Note: the PDK is modified. The flow below ran on IHP SG13G2 with a modified .lib file, in which the cells' delays, pin capacitances and power were randomly rescaled. The results are therefore not those of the original IHP SG13G2. The other PDK files (.lef, .gds, wire RC) are unchanged.

### config.mk
export PLATFORM = ihp-sg13g2
export DESIGN_NAME = mem_refill_arbiter
export DESIGN_NICKNAME = d
export VERILOG_FILES = /design/src/rtl/mem_refill_arbiter_pkg.sv /design/src/rtl/mem_refill_arbiter_rr_pick3.sv /design/src/rtl/mem_refill_arbiter.sv
export SDC_FILE = /design/constraint.sdc
export NUM_CORES = 1
export LEC_CHECK = 0
export ABC_AREA = 0
export ABC_CLOCK_PERIOD_IN_PS = 3700
export BUFFER_PORTS_ARGS = -buffer_cell sg13g2_buf_4
export CORE_ASPECT_RATIO = 1.2
export CORE_MARGIN = 20
export CORE_UTILIZATION = 37
export CTS_BUF_LIST = sg13g2_buf_4 sg13g2_buf_8
export DETAILED_ROUTE_END_ITERATION = 12
export HOLD_SLACK_MARGIN = 0.06
export LIB_FILES = /design/modified/sg13g2_stdcell_typ_1p20V_25C.lib
export PLACE_DENSITY_LB_ADDON = 0.12
export SYNTH_ARGS = -nofsm -noshare
export SYNTH_HDL_FRONTEND = slang
export SYNTH_SLANG_ARGS = --single-unit
### constraint.sdc
create_clock -name clk -period 3.7 [get_ports clk]
set_clock_uncertainty 0.15 [all_clocks]
set_input_delay 1.11 -clock clk [delete_from_list [all_inputs] [get_ports clk]]
set_output_delay 1.11 -clock clk [all_outputs]
set_load 0.01 [all_outputs]
### src/rtl/mem_refill_arbiter_pkg.sv
// Shared constants, types and small helpers for the memory refill arbiter.
// Tag layout: {port_id[1:0], requester_tag[DC_MEM_TAG_BITS-1:0]}.
package mem_refill_arbiter_pkg;

    localparam int MEM_ADDR_BITS   = 32;
    localparam int DC_MEM_TAG_BITS = 5;
    localparam int MEM_TAG_BITS    = DC_MEM_TAG_BITS + 2;
    localparam int CNT_BITS        = 3;

    typedef logic [1:0] port_id_t;

    localparam port_id_t PORT_DC  = 2'd0;
    localparam port_id_t PORT_ICC = 2'd1;
    localparam port_id_t PORT_ICV = 2'd2;
    localparam port_id_t PORT_BAD = 2'd3;

    localparam logic [0:0] ST_IDLE = 1'b0;
    localparam logic [0:0] ST_HOLD = 1'b1;

    typedef struct packed {
        logic                       rw;
        logic [MEM_ADDR_BITS-1:0]   addr;
        logic [DC_MEM_TAG_BITS-1:0] tag;
    } mem_req_t;

    function automatic logic [2:0] port_to_onehot(input port_id_t p);
        case (p)
            PORT_DC:  return 3'b001;
            PORT_ICC: return 3'b010;
            PORT_ICV: return 3'b100;
            default:  return 3'b000;
        endcase
    endfunction

    function automatic port_id_t onehot_to_port(input logic [2:0] oh);
        if (oh[2])      return PORT_ICV;
        else if (oh[1]) return PORT_ICC;
        else            return PORT_DC;
    endfunction

    function automatic port_id_t next_port(input port_id_t p);
        return (p >= PORT_ICV) ? PORT_DC : p + 2'd1;
    endfunction

endpackage

### src/rtl/mem_refill_arbiter_rr_pick3.sv
// Combinational 3-way round-robin selector: first eligible port at or after ptr,
// cyclic order 0->1->2->0.
module rr_pick3
    import mem_refill_arbiter_pkg::*;
(
    input  logic [2:0] eligible,
    input  port_id_t   ptr,
    output logic [2:0] sel,
    output logic       any
);

    always_comb begin
        // NOTE: every output of a combinational block gets a default before any
        // branch, so no path leaves it unassigned and no latch is inferred.
        sel = 3'b000;
        case (ptr)
            PORT_ICC: sel = eligible[1] ? 3'b010 : eligible[2] ? 3'b100 :
                            eligible[0] ? 3'b001 : 3'b000;
            PORT_ICV: sel = eligible[2] ? 3'b100 : eligible[0] ? 3'b001 :
                            eligible[1] ? 3'b010 : 3'b000;
            default:  sel = eligible[0] ? 3'b001 : eligible[1] ? 3'b010 :
                            eligible[2] ? 3'b100 : 3'b000;
        endcase
    end

    assign any = |eligible;

endmodule

### src/rtl/mem_refill_arbiter.sv
// Round-robin, grant-locked arbiter sharing the memory refill port between the
// dcache (0), control icache (1) and vector icache (2), with per-port credit limits.
module mem_refill_arbiter
    import mem_refill_arbiter_pkg::*;
#(
    parameter int MAX_OUT = 4
) (
    input  logic                       clk,
    input  logic                       reset,

    input  logic                       dc_mem_req_val,
    output logic                       dc_mem_req_rdy,
    input  logic                       dc_mem_req_rw,
    input  logic [MEM_ADDR_BITS-1:0]   dc_mem_req_addr,
    input  logic [DC_MEM_TAG_BITS-1:0] dc_mem_req_tag,

    input  logic                       icc_mem_req_val,
    output logic                       icc_mem_req_rdy,
    input  logic [MEM_ADDR_BITS-1:0]   icc_mem_req_addr,
    input  logic                       icc_mem_req_tag,

    input  logic                       icv_mem_req_val,
    output logic                       icv_mem_req_rdy,
    input  logic [MEM_ADDR_BITS-1:0]   icv_mem_req_addr,
    input  logic                       icv_mem_req_tag,

    output logic                       dc_mem_resp_val,
    output logic                       dc_mem_resp_nack,
    output logic                       icc_mem_resp_val,
    output logic                       icc_mem_resp_nack,
    output logic                       icv_mem_resp_val,
    output logic                       icv_mem_resp_nack,

    output logic                       mem_req_val,
    input  logic                       mem_req_rdy,
    output logic                       mem_req_rw,
    output logic [MEM_ADDR_BITS-1:0]   mem_req_addr,
    output logic [MEM_TAG_BITS-1:0]    mem_req_tag,

    input  logic                       mem_resp_val,
    input  logic                       mem_resp_nack,
    input  logic [MEM_TAG_BITS-1:0]    mem_resp_tag,

    output logic                       tag_err
);

    localparam logic [CNT_BITS-1:0] MAX_CNT = CNT_BITS'(MAX_OUT);

    logic [0:0]          state_q;
    port_id_t            grant_q;
    port_id_t            rr_ptr_q;
    logic [CNT_BITS-1:0] cnt_q [3];
    logic                tag_err_q;

    logic [2:0] req_val;
    logic [2:0] eligible;
    logic [2:0] pick_sel;
    logic       pick_any;
    logic [2:0] sel;
    port_id_t   sel_port;
    mem_req_t   req_pl [3];
    mem_req_t   pl;
    logic       accept;
    logic [2:0] inc;
    logic [2:0] dec;
    logic [2:0] resp_hit;
    logic [2:0] cnt_zero;
    port_id_t   resp_port;
    logic       resp_evt;
    logic       bad_port;
    logic       underflow;

    assign req_val = {icv_mem_req_val, icc_mem_req_val, dc_mem_req_val};

    // Icache requests are read-only and carry a 1-bit tag, zero-extended.
    assign req_pl[0] = '{rw: dc_mem_req_rw, addr: dc_mem_req_addr, tag: dc_mem_req_tag};
    assign req_pl[1] = '{rw: 1'b0, addr: icc_mem_req_addr,
                         tag: {{(DC_MEM_TAG_BITS-1){1'b0}}, icc_mem_req_tag}};
    assign req_pl[2] = '{rw: 1'b0, addr: icv_mem_req_addr,
                         tag: {{(DC_MEM_TAG_BITS-1){1'b0}}, icv_mem_req_tag}};

    always_comb begin
        for (int i = 0; i < 3; i++) begin
            eligible[i] = req_val[i] && (cnt_q[i] < MAX_CNT);
            cnt_zero[i] = (cnt_q[i] == '0);
        end
    end

    rr_pick3 u_pick (
        .eligible (eligible),
        .ptr      (rr_ptr_q),
        .sel      (pick_sel),
        .any      (pick_any)
    );

    // While locked only the granted port may drive; a dropped val deselects it.
    always_comb begin
        sel = pick_sel;
        if (state_q == ST_HOLD) sel = port_to_onehot(grant_q) & req_val;
    end

    assign sel_port = onehot_to_port(sel);

    always_comb begin
        pl = '0;
        for (int i = 0; i < 3; i++) begin
            if (sel[i]) pl = req_pl[i];
        end
    end

    assign mem_req_val  = |sel;
    assign mem_req_rw   = pl.rw;
    assign mem_req_addr = pl.addr;
    assign mem_req_tag  = {sel_port, pl.tag};

    assign accept = mem_req_val & mem_req_rdy;
    assign inc    = sel & {3{mem_req_rdy}};

    assign dc_mem_req_rdy  = inc[0];
    assign icc_mem_req_rdy = inc[1];
    assign icv_mem_req_rdy = inc[2];

    assign resp_port = mem_resp_tag[MEM_TAG_BITS-1 -: 2];
    assign resp_hit  = port_to_onehot(resp_port);
    assign resp_evt  = mem_resp_val | mem_resp_nack;
    assign dec       = resp_hit & {3{resp_evt}};

    assign dc_mem_resp_val   = mem_resp_val  & resp_hit[0];
    assign icc_mem_resp_val  = mem_resp_val  & resp_hit[1];
    assign icv_mem_resp_val  = mem_resp_val  & resp_hit[2];
    assign dc_mem_resp_nack  = mem_resp_nack & resp_hit[0];
    assign icc_mem_resp_nack = mem_resp_nack & resp_hit[1];
    assign icv_mem_resp_nack = mem_resp_nack & resp_hit[2];

    assign bad_port  = resp_evt & (resp_port == PORT_BAD);
    assign underflow = |(dec & ~inc & cnt_zero);
    assign tag_err   = tag_err_q;

    always_ff @(posedge clk or negedge reset) begin
        if (!reset) begin
            // NOTE: state registers use non-blocking assignments so every flop
            // samples pre-edge values regardless of statement order.
            state_q  <= ST_IDLE;
            grant_q  <= PORT_DC;
            rr_ptr_q <= PORT_DC;
        end else begin
            if (accept) rr_ptr_q <= next_port(sel_port);
            case (state_q)
                ST_IDLE: begin
                    if (pick_any && !mem_req_rdy) begin
                        state_q <= ST_HOLD;
                        grant_q <= sel_port;
                    end
                end
                default: begin
                    if (accept || !mem_req_val) state_q <= ST_IDLE;
                end
            endcase
        end
    end

    // Same-cycle accept and response on one port cancel out.
    always_ff @(posedge clk or negedge reset) begin
        if (!reset) begin
            for (int i = 0; i < 3; i++) cnt_q[i] <= '0;
            tag_err_q <= 1'b0;
        end else begin
            for (int i = 0; i < 3; i++) begin
                if (inc[i] && !dec[i])
                    cnt_q[i] <= cnt_q[i] + CNT_BITS'(1);
                else if (dec[i] && !inc[i] && !cnt_zero[i])
                    cnt_q[i] <= cnt_q[i] - CNT_BITS'(1);
            end
            if (bad_port || underflow) tag_err_q <= 1'b1;
        end
    end

endmodule

### ihp-sg13g2_excerpts/config.mk
# Some lines of ihp-sg13g2/config.mk
# A value set with ?= is a default, which the design's own settings replace.
export DONT_USE_CELLS += \
sg13g2_lgcp_1 \
sg13g2_sighold \
sg13g2_slgcp_1 \
sg13g2_dfrbp_2
export CORE_MARGIN ?= 17.5
export PLACE_DENSITY ?= 0.65
export MIN_ROUTING_LAYER    ?= Metal2
export MAX_ROUTING_LAYER    ?= Metal5
### ihp-sg13g2_excerpts/tech.lef
# Some lines of ihp-sg13g2/lef/sg13g2_tech.lef
LAYER Metal2
  TYPE ROUTING ;
  DIRECTION VERTICAL ;
  PITCH 0.48 ;
  WIDTH 0.20 ;
END Metal2
LAYER Metal3
  TYPE ROUTING ;
  DIRECTION HORIZONTAL ;
  PITCH 0.42 ;
  WIDTH 0.20 ;
END Metal3
LAYER Metal4
  TYPE ROUTING ;
  DIRECTION VERTICAL ;
  PITCH 0.48 ;
  WIDTH 0.20 ;
END Metal4
LAYER Metal5
  TYPE ROUTING ;
  DIRECTION HORIZONTAL ;
  PITCH 0.42 ;
  WIDTH 0.20 ;
END Metal5
# Some lines of ihp-sg13g2/lef/sg13g2_stdcell.lef
SITE CoreSite
  CLASS CORE ;
  SIZE 0.48 BY 3.78 ;
END CoreSite
### ihp-sg13g2_excerpts/setRC.tcl
# Some lines of ihp-sg13g2/setRC.tcl
# Resistance in kohm and capacitance in pF, per um of wire. Final timing uses extracted values instead.
set_layer_rc -layer Metal2 -resistance 2.53519E-03 -capacitance 1.69121E-04
set_layer_rc -layer Metal3 -resistance 1.54329E-03 -capacitance 1.82832E-04
set_layer_rc -layer Metal4 -resistance 6.31424E-04 -capacitance 1.66454E-04
set_layer_rc -layer Metal5 -resistance 6.84051E-04 -capacitance 8.57431E-05
set_wire_rc -signal -resistance 2.07259E-03 -capacitance 1.73072E-04
set_wire_rc -clock -resistance 2.48603E-03 -capacitance 1.44812E-04
### ihp-sg13g2_excerpts/modified/cells.lib
/* Modified .lib (not the original IHP SG13G2 values) */
/* Excerpt of the modified library that the flow read. It holds, for a selection of cell families,
   the type with the most total area after synthesis. Some cells of the worst setup path after
   layout are included. Delay tables are given for some arcs of that path, cut to the rows and
   columns near its slews and loads. Where several tables fit an arc's edges, the slowest sets its
   delay; tables that set no delay on this path are left out. Further tables are examples, with
   their first few index points only. Other cells, attributes and tables are omitted. */
/* /design/modified/sg13g2_stdcell_typ_1p20V_25C.lib (modified) */
library (sg13g2_stdcell_typ_1p20V_25C) {
  delay_model : table_lookup;
  capacitive_load_unit (1,pf);
  leakage_power_unit : "1pW";
  time_unit : "1ns";
  voltage_unit : "1V";
  input_threshold_pct_fall : 50;
  input_threshold_pct_rise : 50;
  nom_voltage : 1.2;
  output_threshold_pct_fall : 50;
  output_threshold_pct_rise : 50;
  slew_lower_threshold_pct_fall : 20;
  slew_lower_threshold_pct_rise : 20;
  slew_upper_threshold_pct_fall : 80;
  slew_upper_threshold_pct_rise : 80;
  power_lut_template (POWER_7x7ds1) {
    variable_1 : input_transition_time;
    variable_2 : total_output_net_capacitance;
  }
  lu_table_template (TIMING_DELAY_7x7ds1) {
    variable_1 : input_net_transition;
    variable_2 : total_output_net_capacitance;
  }
  power_lut_template (passive_POWER_7x1ds1) {
    variable_1 : input_transition_time;
  }
  cell (sg13g2_a22oi_1) {
    area : 10.8486;
    cell_leakage_power : 156.917;
    pin (Y) {
      direction : "output";
      function : "!((A1*A2)+(B1*B2))";
      timing () {
        related_pin : "B1";
        timing_sense : negative_unate;
        timing_type : combinational;
        when : "(A1 * !A2)";
        cell_fall (TIMING_DELAY_7x7ds1) {
          index_1 ("0.0186, 0.0966");
          index_2 ("0.001, 0.0234");
          values ( \
            "0.0385037, 0.129873", \
            "0.0637724, 0.16638" \
          );
        }
      }
      internal_power () {
        related_pin : "B2";
        rise_power (POWER_7x7ds1) {
          index_1 ("0.0186, 0.0966, 0.174");
          index_2 ("0.001, 0.0234, 0.039");
          values ( \
            "0.00245076, 0.00268218, 0.00267101", \
            "0.00219997, 0.00246803, 0.00252525", \
            "0.0022496, 0.00244965, 0.00244157" \
          );
        }
      }
    }
    pin (A1) {
      direction : "input";
      capacitance : 0.00415884;
    }
    pin (A2) {
      direction : "input";
      capacitance : 0.00414822;
    }
    pin (B1) {
      direction : "input";
      capacitance : 0.00407075;
    }
    pin (B2) {
      direction : "input";
      capacitance : 0.00404062;
    }
  }
  cell (sg13g2_and2_1) {
    area : 9.072;
    cell_leakage_power : 195.406;
    pin (X) {
      direction : "output";
      function : "(A*B)";
      timing () {
        related_pin : "A";
        timing_sense : positive_unate;
        timing_type : combinational;
        cell_rise (TIMING_DELAY_7x7ds1) {
          index_1 ("0.0186, 0.0966");
          index_2 ("0.001, 0.0234, 0.039");
          values ( \
            "0.0742532, 0.151292, 0.200239", \
            "0.110306, 0.188434, 0.237297" \
          );
        }
      }
    }
    pin (A) {
      direction : "input";
      capacitance : 0.00366129;
    }
    pin (B) {
      direction : "input";
      capacitance : 0.00365201;
    }
  }
  cell (sg13g2_buf_1) {
    area : 7.2576;
    cell_leakage_power : 98.1821;
    pin (X) {
      direction : "output";
      function : "A";
    }
    pin (A) {
      direction : "input";
      capacitance : 0.00294241;
    }
  }
  cell (sg13g2_buf_2) {
    area : 9.072;
    pin (X) {
      direction : "output";
      function : "A";
      timing () {
        related_pin : "A";
        timing_sense : positive_unate;
        timing_type : combinational;
        cell_rise (TIMING_DELAY_7x7ds1) {
          index_1 ("0.0966, 0.174, 0.3294");
          index_2 ("0.001, 0.0468, 0.078");
          values ( \
            "0.144003, 0.253673, 0.320998", \
            "0.181309, 0.293261, 0.360688", \
            "0.2353, 0.353764, 0.420094" \
          );
        }
      }
    }
    pin (A) {
      direction : "input";
      capacitance : 0.00340504;
    }
  }
  cell (sg13g2_dfrbpq_1) {
    area : 48.9888;
    cell_leakage_power : 821.931;
    pin (Q) {
      direction : "output";
      function : "IQ";
      timing () {
        related_pin : "CLK";
        timing_sense : non_unate;
        timing_type : rising_edge;
        cell_rise (TIMING_DELAY_7x7ds1) {
          index_1 ("0.0186, 0.0966, 0.174");
          index_2 ("0.001, 0.0234, 0.039");
          values ( \
            "0.276672, 0.392154, 0.468823", \
            "0.343173, 0.459673, 0.536547", \
            "0.388607, 0.504892, 0.581748" \
          );
        }
      }
    }
    pin (CLK) {
      direction : "input";
      capacitance : 0.0026035;
      internal_power () {
        rise_power (passive_POWER_7x1ds1) {
          index_1 ("0.0186, 0.0966, 0.174");
          values ( \
            "0.00817463, 0.00788877, 0.00790831" \
          );
        }
      }
    }
    pin (D) {
      direction : "input";
      capacitance : 0.00133444;
    }
    pin (RESET_B) {
      direction : "input";
      capacitance : 0.00478146;
    }
    ff (IQ,IQN) {
      clear : "RESET_B'";
      clocked_on : "CLK";
      next_state : "D";
    }
  }
  cell (sg13g2_inv_1) {
    area : 5.4432;
    cell_leakage_power : 94.5048;
    pin (Y) {
      direction : "output";
      function : "!(A)";
      timing () {
        related_pin : "A";
        timing_sense : negative_unate;
        timing_type : combinational;
        cell_rise (TIMING_DELAY_7x7ds1) {
          index_1 ("0.0186, 0.0966");
          index_2 ("0.001, 0.0234, 0.039");
          values ( \
            "0.0211816, 0.0874438, 0.131981", \
            "0.0410284, 0.1312, 0.177512" \
          );
        }
      }
    }
    pin (A) {
      direction : "input";
      capacitance : 0.00355564;
    }
  }
  cell (sg13g2_nand2_1) {
    area : 7.2576;
    cell_leakage_power : 127.556;
    pin (Y) {
      direction : "output";
      function : "!(A*B)";
    }
    pin (A) {
      direction : "input";
      capacitance : 0.00328996;
    }
    pin (B) {
      direction : "input";
      capacitance : 0.00339506;
    }
  }
  cell (sg13g2_nand2_2) {
    area : 10.8864;
    pin (Y) {
      direction : "output";
      function : "!(A*B)";
      timing () {
        related_pin : "A";
        timing_sense : negative_unate;
        timing_type : combinational;
        cell_rise (TIMING_DELAY_7x7ds1) {
          index_1 ("0.0966, 0.174, 0.3294");
          index_2 ("0.001, 0.0468");
          values ( \
            "0.0713186, 0.236714", \
            "0.0877006, 0.298222", \
            "0.10734, 0.394089" \
          );
        }
      }
    }
    pin (A) {
      direction : "input";
      capacitance : 0.00637445;
    }
    pin (B) {
      direction : "input";
      capacitance : 0.00651297;
    }
  }
  cell (sg13g2_nor2_1) {
    area : 7.2576;
    cell_leakage_power : 61.3634;
    pin (Y) {
      direction : "output";
      function : "!(A+B)";
    }
    pin (A) {
      direction : "input";
      capacitance : 0.00361841;
    }
    pin (B) {
      direction : "input";
      capacitance : 0.00347368;
    }
  }
  cell (sg13g2_nor2b_2) {
    area : 12.7008;
    pin (Y) {
      direction : "output";
      function : "!(A+!B_N)";
      timing () {
        related_pin : "B_N";
        timing_sense : positive_unate;
        timing_type : combinational;
        cell_fall (TIMING_DELAY_7x7ds1) {
          index_1 ("0.0186, 0.0966");
          index_2 ("0.001, 0.0468, 0.078");
          values ( \
            "0.091765, 0.170008, 0.217337", \
            "0.13996, 0.219578, 0.266996" \
          );
        }
      }
    }
    pin (A) {
      direction : "input";
      capacitance : 0.00674926;
    }
    pin (B_N) {
      direction : "input";
      capacitance : 0.00318976;
    }
  }
  cell (sg13g2_o21ai_1) {
    area : 9.072;
    cell_leakage_power : 197.558;
    pin (Y) {
      direction : "output";
      function : "!((A1+A2)*B1)";
      timing () {
        related_pin : "B1";
        timing_sense : negative_unate;
        timing_type : combinational;
        when : "(!A1 * A2)";
        cell_rise (TIMING_DELAY_7x7ds1) {
          index_1 ("0.0186, 0.0966");
          index_2 ("0.001, 0.0234");
          values ( \
            "0.044035, 0.17449", \
            "0.0839866, 0.24739" \
          );
        }
      }
      internal_power () {
        related_pin : "B1";
        rise_power (POWER_7x7ds1) {
          index_1 ("0.0186, 0.0966, 0.174");
          index_2 ("0.001, 0.0234");
          values ( \
            "0.00112199, 0.00146223", \
            "0.00102038, 0.00130586", \
            "0.00111862, 0.00121003" \
          );
        }
      }
    }
    pin (A1) {
      direction : "input";
      capacitance : 0.00438302;
    }
    pin (A2) {
      direction : "input";
      capacitance : 0.00434278;
    }
    pin (B1) {
      direction : "input";
      capacitance : 0.00417252;
    }
  }
  cell (sg13g2_or2_1) {
    area : 9.072;
    cell_leakage_power : 128.682;
    pin (X) {
      direction : "output";
      function : "(A+B)";
      timing () {
        related_pin : "A";
        timing_sense : positive_unate;
        timing_type : combinational;
        cell_rise (TIMING_DELAY_7x7ds1) {
          index_1 ("0.0186, 0.0966, 0.174");
          index_2 ("0.001, 0.0234, 0.039");
          values ( \
            "0.06764, 0.146809, 0.198929", \
            "0.112236, 0.192034, 0.244217", \
            "0.140996, 0.221837, 0.273971" \
          );
        }
      }
    }
    pin (A) {
      direction : "input";
      capacitance : 0.00291312;
    }
    pin (B) {
      direction : "input";
      capacitance : 0.0027106;
    }
  }
  cell (sg13g2_xnor2_1) {
    area : 14.5152;
    cell_leakage_power : 218.139;
    pin (Y) {
      direction : "output";
      function : "!(A^B)";
      timing () {
        related_pin : "A";
        timing_sense : non_unate;
        timing_type : combinational;
        cell_rise (TIMING_DELAY_7x7ds1) {
          index_1 ("0.0186, 0.0966");
          index_2 ("0.001, 0.0234");
          values ( \
            "0.0750666, 0.257253", \
            "0.113074, 0.301645" \
          );
        }
      }
    }
    pin (A) {
      direction : "input";
      capacitance : 0.00725211;
    }
    pin (B) {
      direction : "input";
      capacitance : 0.00656392;
    }
  }
}
The following results are with the modified .lib, not the original.
After elaboration in Yosys (flattened, before gate mapping):

Cells that the tools add are included.
Widths: inputs -> output; s select.

* register bits after elaboration: 15
* input bits: 119

* add/sub/neg operators: 7
* magnitude comparators: 4
* reductions and logical operators: 38
* equality and inequality tests: 7
* bitwise logic cells: 16
* multiplexer cells: 29

Operators by type and width (count)
* $mux 38: 3
* $mux 3: 15
* $pmux 3 s3: 2
* $and 3x3->3: 5
* $logic_and 1x1->1: 13
* $logic_not 1->1: 11
* $add 3x1->3 const B: 3
* $logic_not 3->1: 3
* $lt 3x3->1 const B: 3
* $reduce_or 3->1: 3
* $sub 3x1->3 const B: 3
* $and 1x1->1: 8
* $eq 2x2->1 const B: 4
* $eq 2x1->1 const B: 3
* $mux 2: 3
* $pmux 3 s2: 1
* $reduce_bool 2->1: 3
* $mux 1: 5
* $logic_not 2->1: 2
* $not 3->3: 1
* $add 2x1->2 const B: 1
* $ge 2x2->1 const B: 1
* $logic_or 1x1->1: 2
* $reduce_and 2->1: 1
* 2 further kinds: 2

Longest topological paths before layout:

* depth after elaboration: 13
* mapped depth: 7
* gate-level depth less buffers: 7

Hierarchy:

From an unflattened synthesis, not the netlist that was laid out.

* cells, all modules: 262
* area total of the unflattened synthesis: 3108.5 µm²

Modules (own cells, without submodules)
* mem_refill_arbiter: times used 1, seq. area each 734.8 µm², cells each 248, area an instance 2981.5 µm²
* rr_pick3: times used 1, seq. area each 0.0 µm², cells each 14, area an instance 127.0 µm²

Worst setup path before layout:

OpenSTA, ideal clock, no wires.

* path kind: input port to output port
* start: input port dc_mem_req_val
* end: output port mem_req_addr[10]
* setup slack: -57 ps
* data arrival time: 2497 ps
* cell stages on the path: 6
* buffers on the path: 2
* cells stage by stage: nor2b_2 -> a221oi_1 -> o21ai_1 -> buf_1 -> buf_1 -> o21ai_1

* word-level cells in the longest chain between the ends: 9
* elaborated cells on any way between the ends: 13

Ends and longest elaborated chain
* start: declaration: line mem_refill_arbiter.sv:11 `input logic dc_mem_req_val,`
* $logic_and 1x1->1: line mem_refill_arbiter.sv:84 `eligible[i] = req_val[i] && (cnt_q[i] < MAX_CNT);`
* $mux 1: line mem_refill_arbiter_rr_pick3.sv:18 `eligible[0] ? 3'b001 : 3'b000;`
* $mux 3 (2 in a row): line mem_refill_arbiter_rr_pick3.sv:17 `PORT_ICC: sel = eligible[1] ? 3'b010 : eligible[2] ? 3'b100 :`
* $pmux 3 s2: line mem_refill_arbiter_rr_pick3.sv:16 `case (ptr)`
* $mux 3 *: line mem_refill_arbiter.sv:99 `if (state_q == ST_HOLD) sel = port_to_onehot(grant_q) & req_val;`
* $mux 38 (2 in a row): line mem_refill_arbiter.sv:107 `if (sel[i]) pl = req_pl[i];`
* $mux 38 *: line mem_refill_arbiter.sv:107
* end: declaration: line mem_refill_arbiter.sv:37 `output logic [MEM_ADDR_BITS-1:0] mem_req_addr,`

Mark *: on every way between the ends. The rest lies on a longest branch, timed or not.

Worst setup path after layout:

* start: input port icv_mem_req_val
* end: output port mem_req_addr[16]

* word-level cells in the longest chain between the ends: 8
* elaborated cells on any way between the ends: 13

Ends and longest elaborated chain
* start: declaration: line mem_refill_arbiter.sv:22 `input logic icv_mem_req_val,`
* $logic_and 1x1->1: line mem_refill_arbiter.sv:84
* $mux 3 (2 in a row): line mem_refill_arbiter_rr_pick3.sv:17
* $pmux 3 s2: line mem_refill_arbiter_rr_pick3.sv:16
* $mux 3 *: line mem_refill_arbiter.sv:99
* $mux 38 (2 in a row): line mem_refill_arbiter.sv:107
* $mux 38 *: line mem_refill_arbiter.sv:107

Marked as above.

Cells and area after synthesis, for the excerpt's cell types:

Cells by type
* dfrbpq_1: count 15, total area 734.8 µm²
* a22oi_1: count 36, total area 390.5 µm²
* o21ai_1: count 43, total area 390.1 µm²
* inv_1: count 43, total area 234.1 µm²
* and2_1: count 20, total area 181.4 µm²
* nor2_1: count 13, total area 94.3 µm²
* buf_1: count 12, total area 87.1 µm²
* nand2_1: count 10, total area 72.6 µm²
* or2_1: count 8, total area 72.6 µm²
* nor2b_2: count 3, total area 38.1 µm²
* xnor2_1: count 2, total area 29.0 µm²
* nand2_2: count 1, total area 10.9 µm²
* buf_2: count 1, total area 9.1 µm²
* types not in the excerpt (17): count 51, total area 557.0 µm²
* all cells: count 258, total area 2901.7 µm²

Slew, load and delay along the final worst setup path:

Extracted parasitics: loads include the wires, and delays are computed at the effective capacitance, not at the whole load.

* path kind: input port to output port
* input arrival: 1.1100 ns

Arcs
* buf_16: arc A to X, transitions fall to fall, input wire delay 0.0002 ns, slew at the input 0.0005 ns, fanout 2, output load 0.0078 pF, arc delay 0.0858 ns
* nor2b_2: arc B_N to Y, transitions fall to fall, input wire delay 0.0000 ns, slew at the input 0.0260 ns, fanout 3, output load 0.0157 pF, arc delay 0.1214 ns
* o21ai_1: arc A1 to Y, transitions fall to rise, input wire delay 0.0001 ns, slew at the input 0.0978 ns, fanout 2, output load 0.0096 pF, arc delay 0.2648 ns
* nand4_1: arc A to Y, transitions rise to fall, input wire delay 0.0001 ns, slew at the input 0.2205 ns, fanout 1, output load 0.0097 pF, arc delay 0.3510 ns
* nand2_2: arc A to Y, transitions fall to rise, input wire delay 0.0001 ns, slew at the input 0.2973 ns, fanout 2, output load 0.0203 pF, arc delay 0.2174 ns
* buf_8: arc A to X, transitions rise to rise, input wire delay 0.0004 ns, slew at the input 0.1983 ns, fanout 8, output load 0.1072 pF, arc delay 0.2564 ns
* buf_2: arc A to X, transitions rise to rise, input wire delay 0.0012 ns, slew at the input 0.1071 ns, fanout 3, output load 0.0168 pF, arc delay 0.1868 ns
* a22oi_1: arc B1 to Y, transitions rise to fall, input wire delay 0.0001 ns, slew at the input 0.0723 ns, fanout 1, output load 0.0053 pF, arc delay 0.0751 ns
* o21ai_1: arc B1 to Y, transitions fall to rise, input wire delay 0.0000 ns, slew at the input 0.0581 ns, fanout 1, output load 0.0070 pF, arc delay 0.1038 ns
* buf_4: arc A to X, transitions rise to rise, input wire delay 0.0001 ns, slew at the input 0.1931 ns, fanout 1, output load 0.0160 pF, arc delay 0.2470 ns

* data arrival time: 3.0222 ns
* required time: 2.4400 ns
* setup slack: -0.5822 ns

The following results are with the modified .lib, not the original.
==> impl_metrics.csv <==
group,metric,value,unit
grt,grt.overflow.total,0,
synth,yosys.area_share.simple,28.8,%
synth,yosys.area.top_type,"dfrbpq_1",
clocking,cts_hold_buf,0,
worst_hold_path,hp-class,"reg2reg",
floorplan,rows,24,
synth,seq_area_frac_synth,25.3,%
setup_path,crit_path_top_delay_cell,"nand4_1",
floorplan,initial_core_util,39.7,%
synth,synth_xor_area_share,1.00,%
placement,port_buffers,164,
detailed_routing,vias_per_cell,5.43,
setup_path,ff2ff_path_depth,9,
timing,tightestPinTransition,0.422,ns
synth,ys_warn_count,1,
floorplan,n_tap_cell,0,
grt,grt_max_degree,9,
floorplan,ios,170,
detailed_routing,via_count,2558,
power_and_ir_drop,peakVddDrop,2.24,mV
synth,synth_comb_area_leader,"compound AO/OA/AOI/OAI gates",
placement,dp_hpwl,11100,microns
clocking,cts_max_level,2,
synth,synthMuxAreaShare,0,%
finish,drive_above_1_share,43.3,%
setup_path,path_common_cell,"o21ai_1",
grt,grt_pass1_vias,2561,
synth,synth_nets,377,
synth,syn_inst,258,
setup_path,rr_startpoint,"cnt_q[2]",
placement,dp.cells,456,
timing,post-route-period-util,116,%
finish,nets,591,
finish,finalNonFillerCells,471,
clocking,clock_tree.buffer_depth,2,
synth,synth_cell_types,30,
detailed_routing,drc,0,
floorplan,floorplan.die_area,0.0166,sq mm
floorplan,die_w,121,microns
setup_path,path_class,"in2out",
synth,synth_area_leaders,"dfrbpq_1, a22oi_1, o21ai_1, inv_1, and2_1",
outcome,violations,"setup timing",
clocking,cts.sinks,15,
timing,final-hold-violation-count,0,
power_and_ir_drop,finalPower,1.34,mW
grt,grt_pass1_wl,18600,microns
clocking,cts_inserted_buffers,5,
worst_hold_path,min-delay-start,"grant_q[0]",
worst_hold_path,min_to,"grant_q[0]",
grt,grtUsageTotal,10.4,%
grt,grt_antenna_before_repair,0,
power_and_ir_drop,cellLeakagePower,149,nW
timing,grt_setup_unrepaired,"true",
detailed_routing,ant_nets,0,
synth,yosysTopAreaCellShare,25.3,%
clocking,clk_latency,0.30,ns
worst_hold_path,min_path_cells,2,
synth,synth_flop_cell,"dfrbpq_1",
synth,synth_compound_area_share,33.5,%
detailed_routing,drt_first_pass_iters,4,
synth,avgSynthCellArea,11.3,sq um
finish,syn_to_final_growth,109,%
floorplan,die_height,137,microns
timing,fmax,234,MHz
placement,place_congestion,0.659,
clocking,root_buffer,"buf_4",
detailed_routing,wl_per_cell,27.3,microns
placement,dp_slack,-0.642,ns
timing,fin_ws,-0.582,ns
clocking,path_clk_slew,0.06,ns
setup_path,critPathCaptureType,"output port",
setup_path,worstPathRequired,2.44,ns
timing,finalMaxSlewViolations,0,
setup_path,crit-reg2reg-capture,"cnt_q[8]",
setup_path,path_cells,"buf_16, nor2b_2, o21ai_1, nand4_1, nand2_2, buf_8, buf_2, a22oi_1, o21ai_1, buf_4",
setup_path,crit_fanout,8,
outcome,status,"finished, violations left",
setup_path,critPathMaxStageDelay,0.35,ns
timing,max-slew-margin-rel,83.2,%
clocking,cts_tree,"done",
timing,post-route-min-period,4.28,ns
finish,diodes,0,
timing,finalSetupViolCount,42,
detailed_routing,wl,12900,microns
flow_run,maxCapViolCount,0,
floorplan,coreArea,0.00732,sq mm
setup_path,cp-start-kind,"input port",
timing,drv_fanout,0,
detailed_routing,drtIter0Drc,186,
synth,synth-seq-cells,15,
power_and_ir_drop,power_density,221,mW/mm^2
synth,netlist_area,0.00290,sq mm
setup_path,worst-r2r-setup-slack,1.05,ns
setup_path,arrival,3.02,ns
==> per-layer routing <==
metal | vias to the layer above | wire length, microns | GRT usage, % | share of wire [%]
Metal1 | 1340 | - | - | -
Metal2 | 1153 | 6240 | 24.9 | 49
Metal3 | 65 | 6130 | 17.2 | 48
Metal4 | 0 | 485 | 0.275 | 3.8
Metal5 | - | 0 | 0 | 0
==> stage by stage <==
| stage | hold WS, ns | area, sq um | TNS, ns | utilization, % |
|---|---|---|---|---|
| detailed placement | 0.362 | 5800 | -22.97 | 79.3 |
| CTS | 0.390 | 5960 | -19.58 | 81.4 |
| floorplan | 0.326 | 2910 | -1.40 | - |
| finish | 0.405 | 6070 | -21.36 | 82.9 |
| global route | 0.435 | 6070 | -24.58 | 82.9 |
| global placement | 0.340 | 5800 | -18.74 | 79.3 |
==> worst max path at each step <==
stage / cells after the start / slack (ns) / end / from
after floorplan: 7 / -0.05 / mem_req_addr[24] / icv_mem_req_val
after global placement: 10 / -0.51 / mem_req_tag[0] / icc_mem_req_val
after detailed placement: 10 / -0.64 / mem_req_tag[0] / icc_mem_req_val
after CTS: 10 / -0.53 / mem_req_addr[18] / icv_mem_req_val
after global routing: 10 / -0.67 / mem_req_addr[23] / icv_mem_req_val
final: 10 / -0.58 / mem_req_addr[16] / icv_mem_req_val
==> critical path: cells and delay by family <==
kind | cells | cell delay, ns
AO/OA/AOI/OAI | 3 | 0.44
AND/OR/NAND/NOR | 3 | 0.69
buffers and inverters | 4 | 0.79
==> kinds of logic (layout without fill, tap and decap cells) <==
group                  count (synthesis)  in the layout
flip-flops                            15             15
XOR/XNOR                               2              2
buffers and inverters                 56            269
AND/OR/NAND/NOR                       88             88
AO/OA/AOI/OAI                         97             97
==> timing repair <==
| item | CTS | global route |
|---|---|---|
| resized for setup | 6 | 6 |
| setup buffers | 3 | 9 |
| setup endpoints to repair | 41 | 42 |
| pin swaps | 14 | 6 |
==> cells in the final DEF, fill, tap and decap left out, drive strengths merged, types with 4 or more instances in the layout <==
| master | count |
|---|---|
| buf | 225 |
| inv | 44 |
| o21ai | 43 |
| a22oi | 36 |
| and2 | 20 |
| dfrbpq | 15 |
| nor2 | 13 |
| a21oi | 12 |
| nand2 | 11 |
| or2 | 9 |
| nor2b | 9 |
| nand4 | 5 |
| a221oi | 4 |
==> state kept, by name, indices dropped and copies added (netlist names) <==
name / flops
cnt_q: 9
grant_q: 2
rr_ptr_q: 2
state_q: 1
tag_err: 1
==> Yosys cell counts, types with 2 or more instances <==
master,n
nor2b_1,6
and3_1,2
nand2_1,10
buf_1,12
nor4_1,2
nor2_1,13
dfrbpq_1,15
or2_1,8
a21o_1,2
xnor2_1,2
nand3b_1,3
nor2b_2,3
inv_1,43
and2_1,20
nand4_1,5
nor3_1,3
a22oi_1,36
a221oi_1,4
nand2b_1,3
a21oi_1,12
nand3_1,3
o21ai_1,43
==> power by group <==
group / internal (mW) / switching (mW)
clock: 0.0419 / 0.0392
combinational: 0.490 / 0.497
sequential: 0.221 / 0.0511
total: 0.753 / 0.588
==> layout make-up <==
class	instances	area, sq um
clock buffer	5	72.6
clock inverter	1	5.44
fill	299	1250
inverter	43	234
multi-input combinational	187	1850
sequential	15	735
timing repair buffer	220	3170
Note: power is estimated with default switching activity, not from simulation.
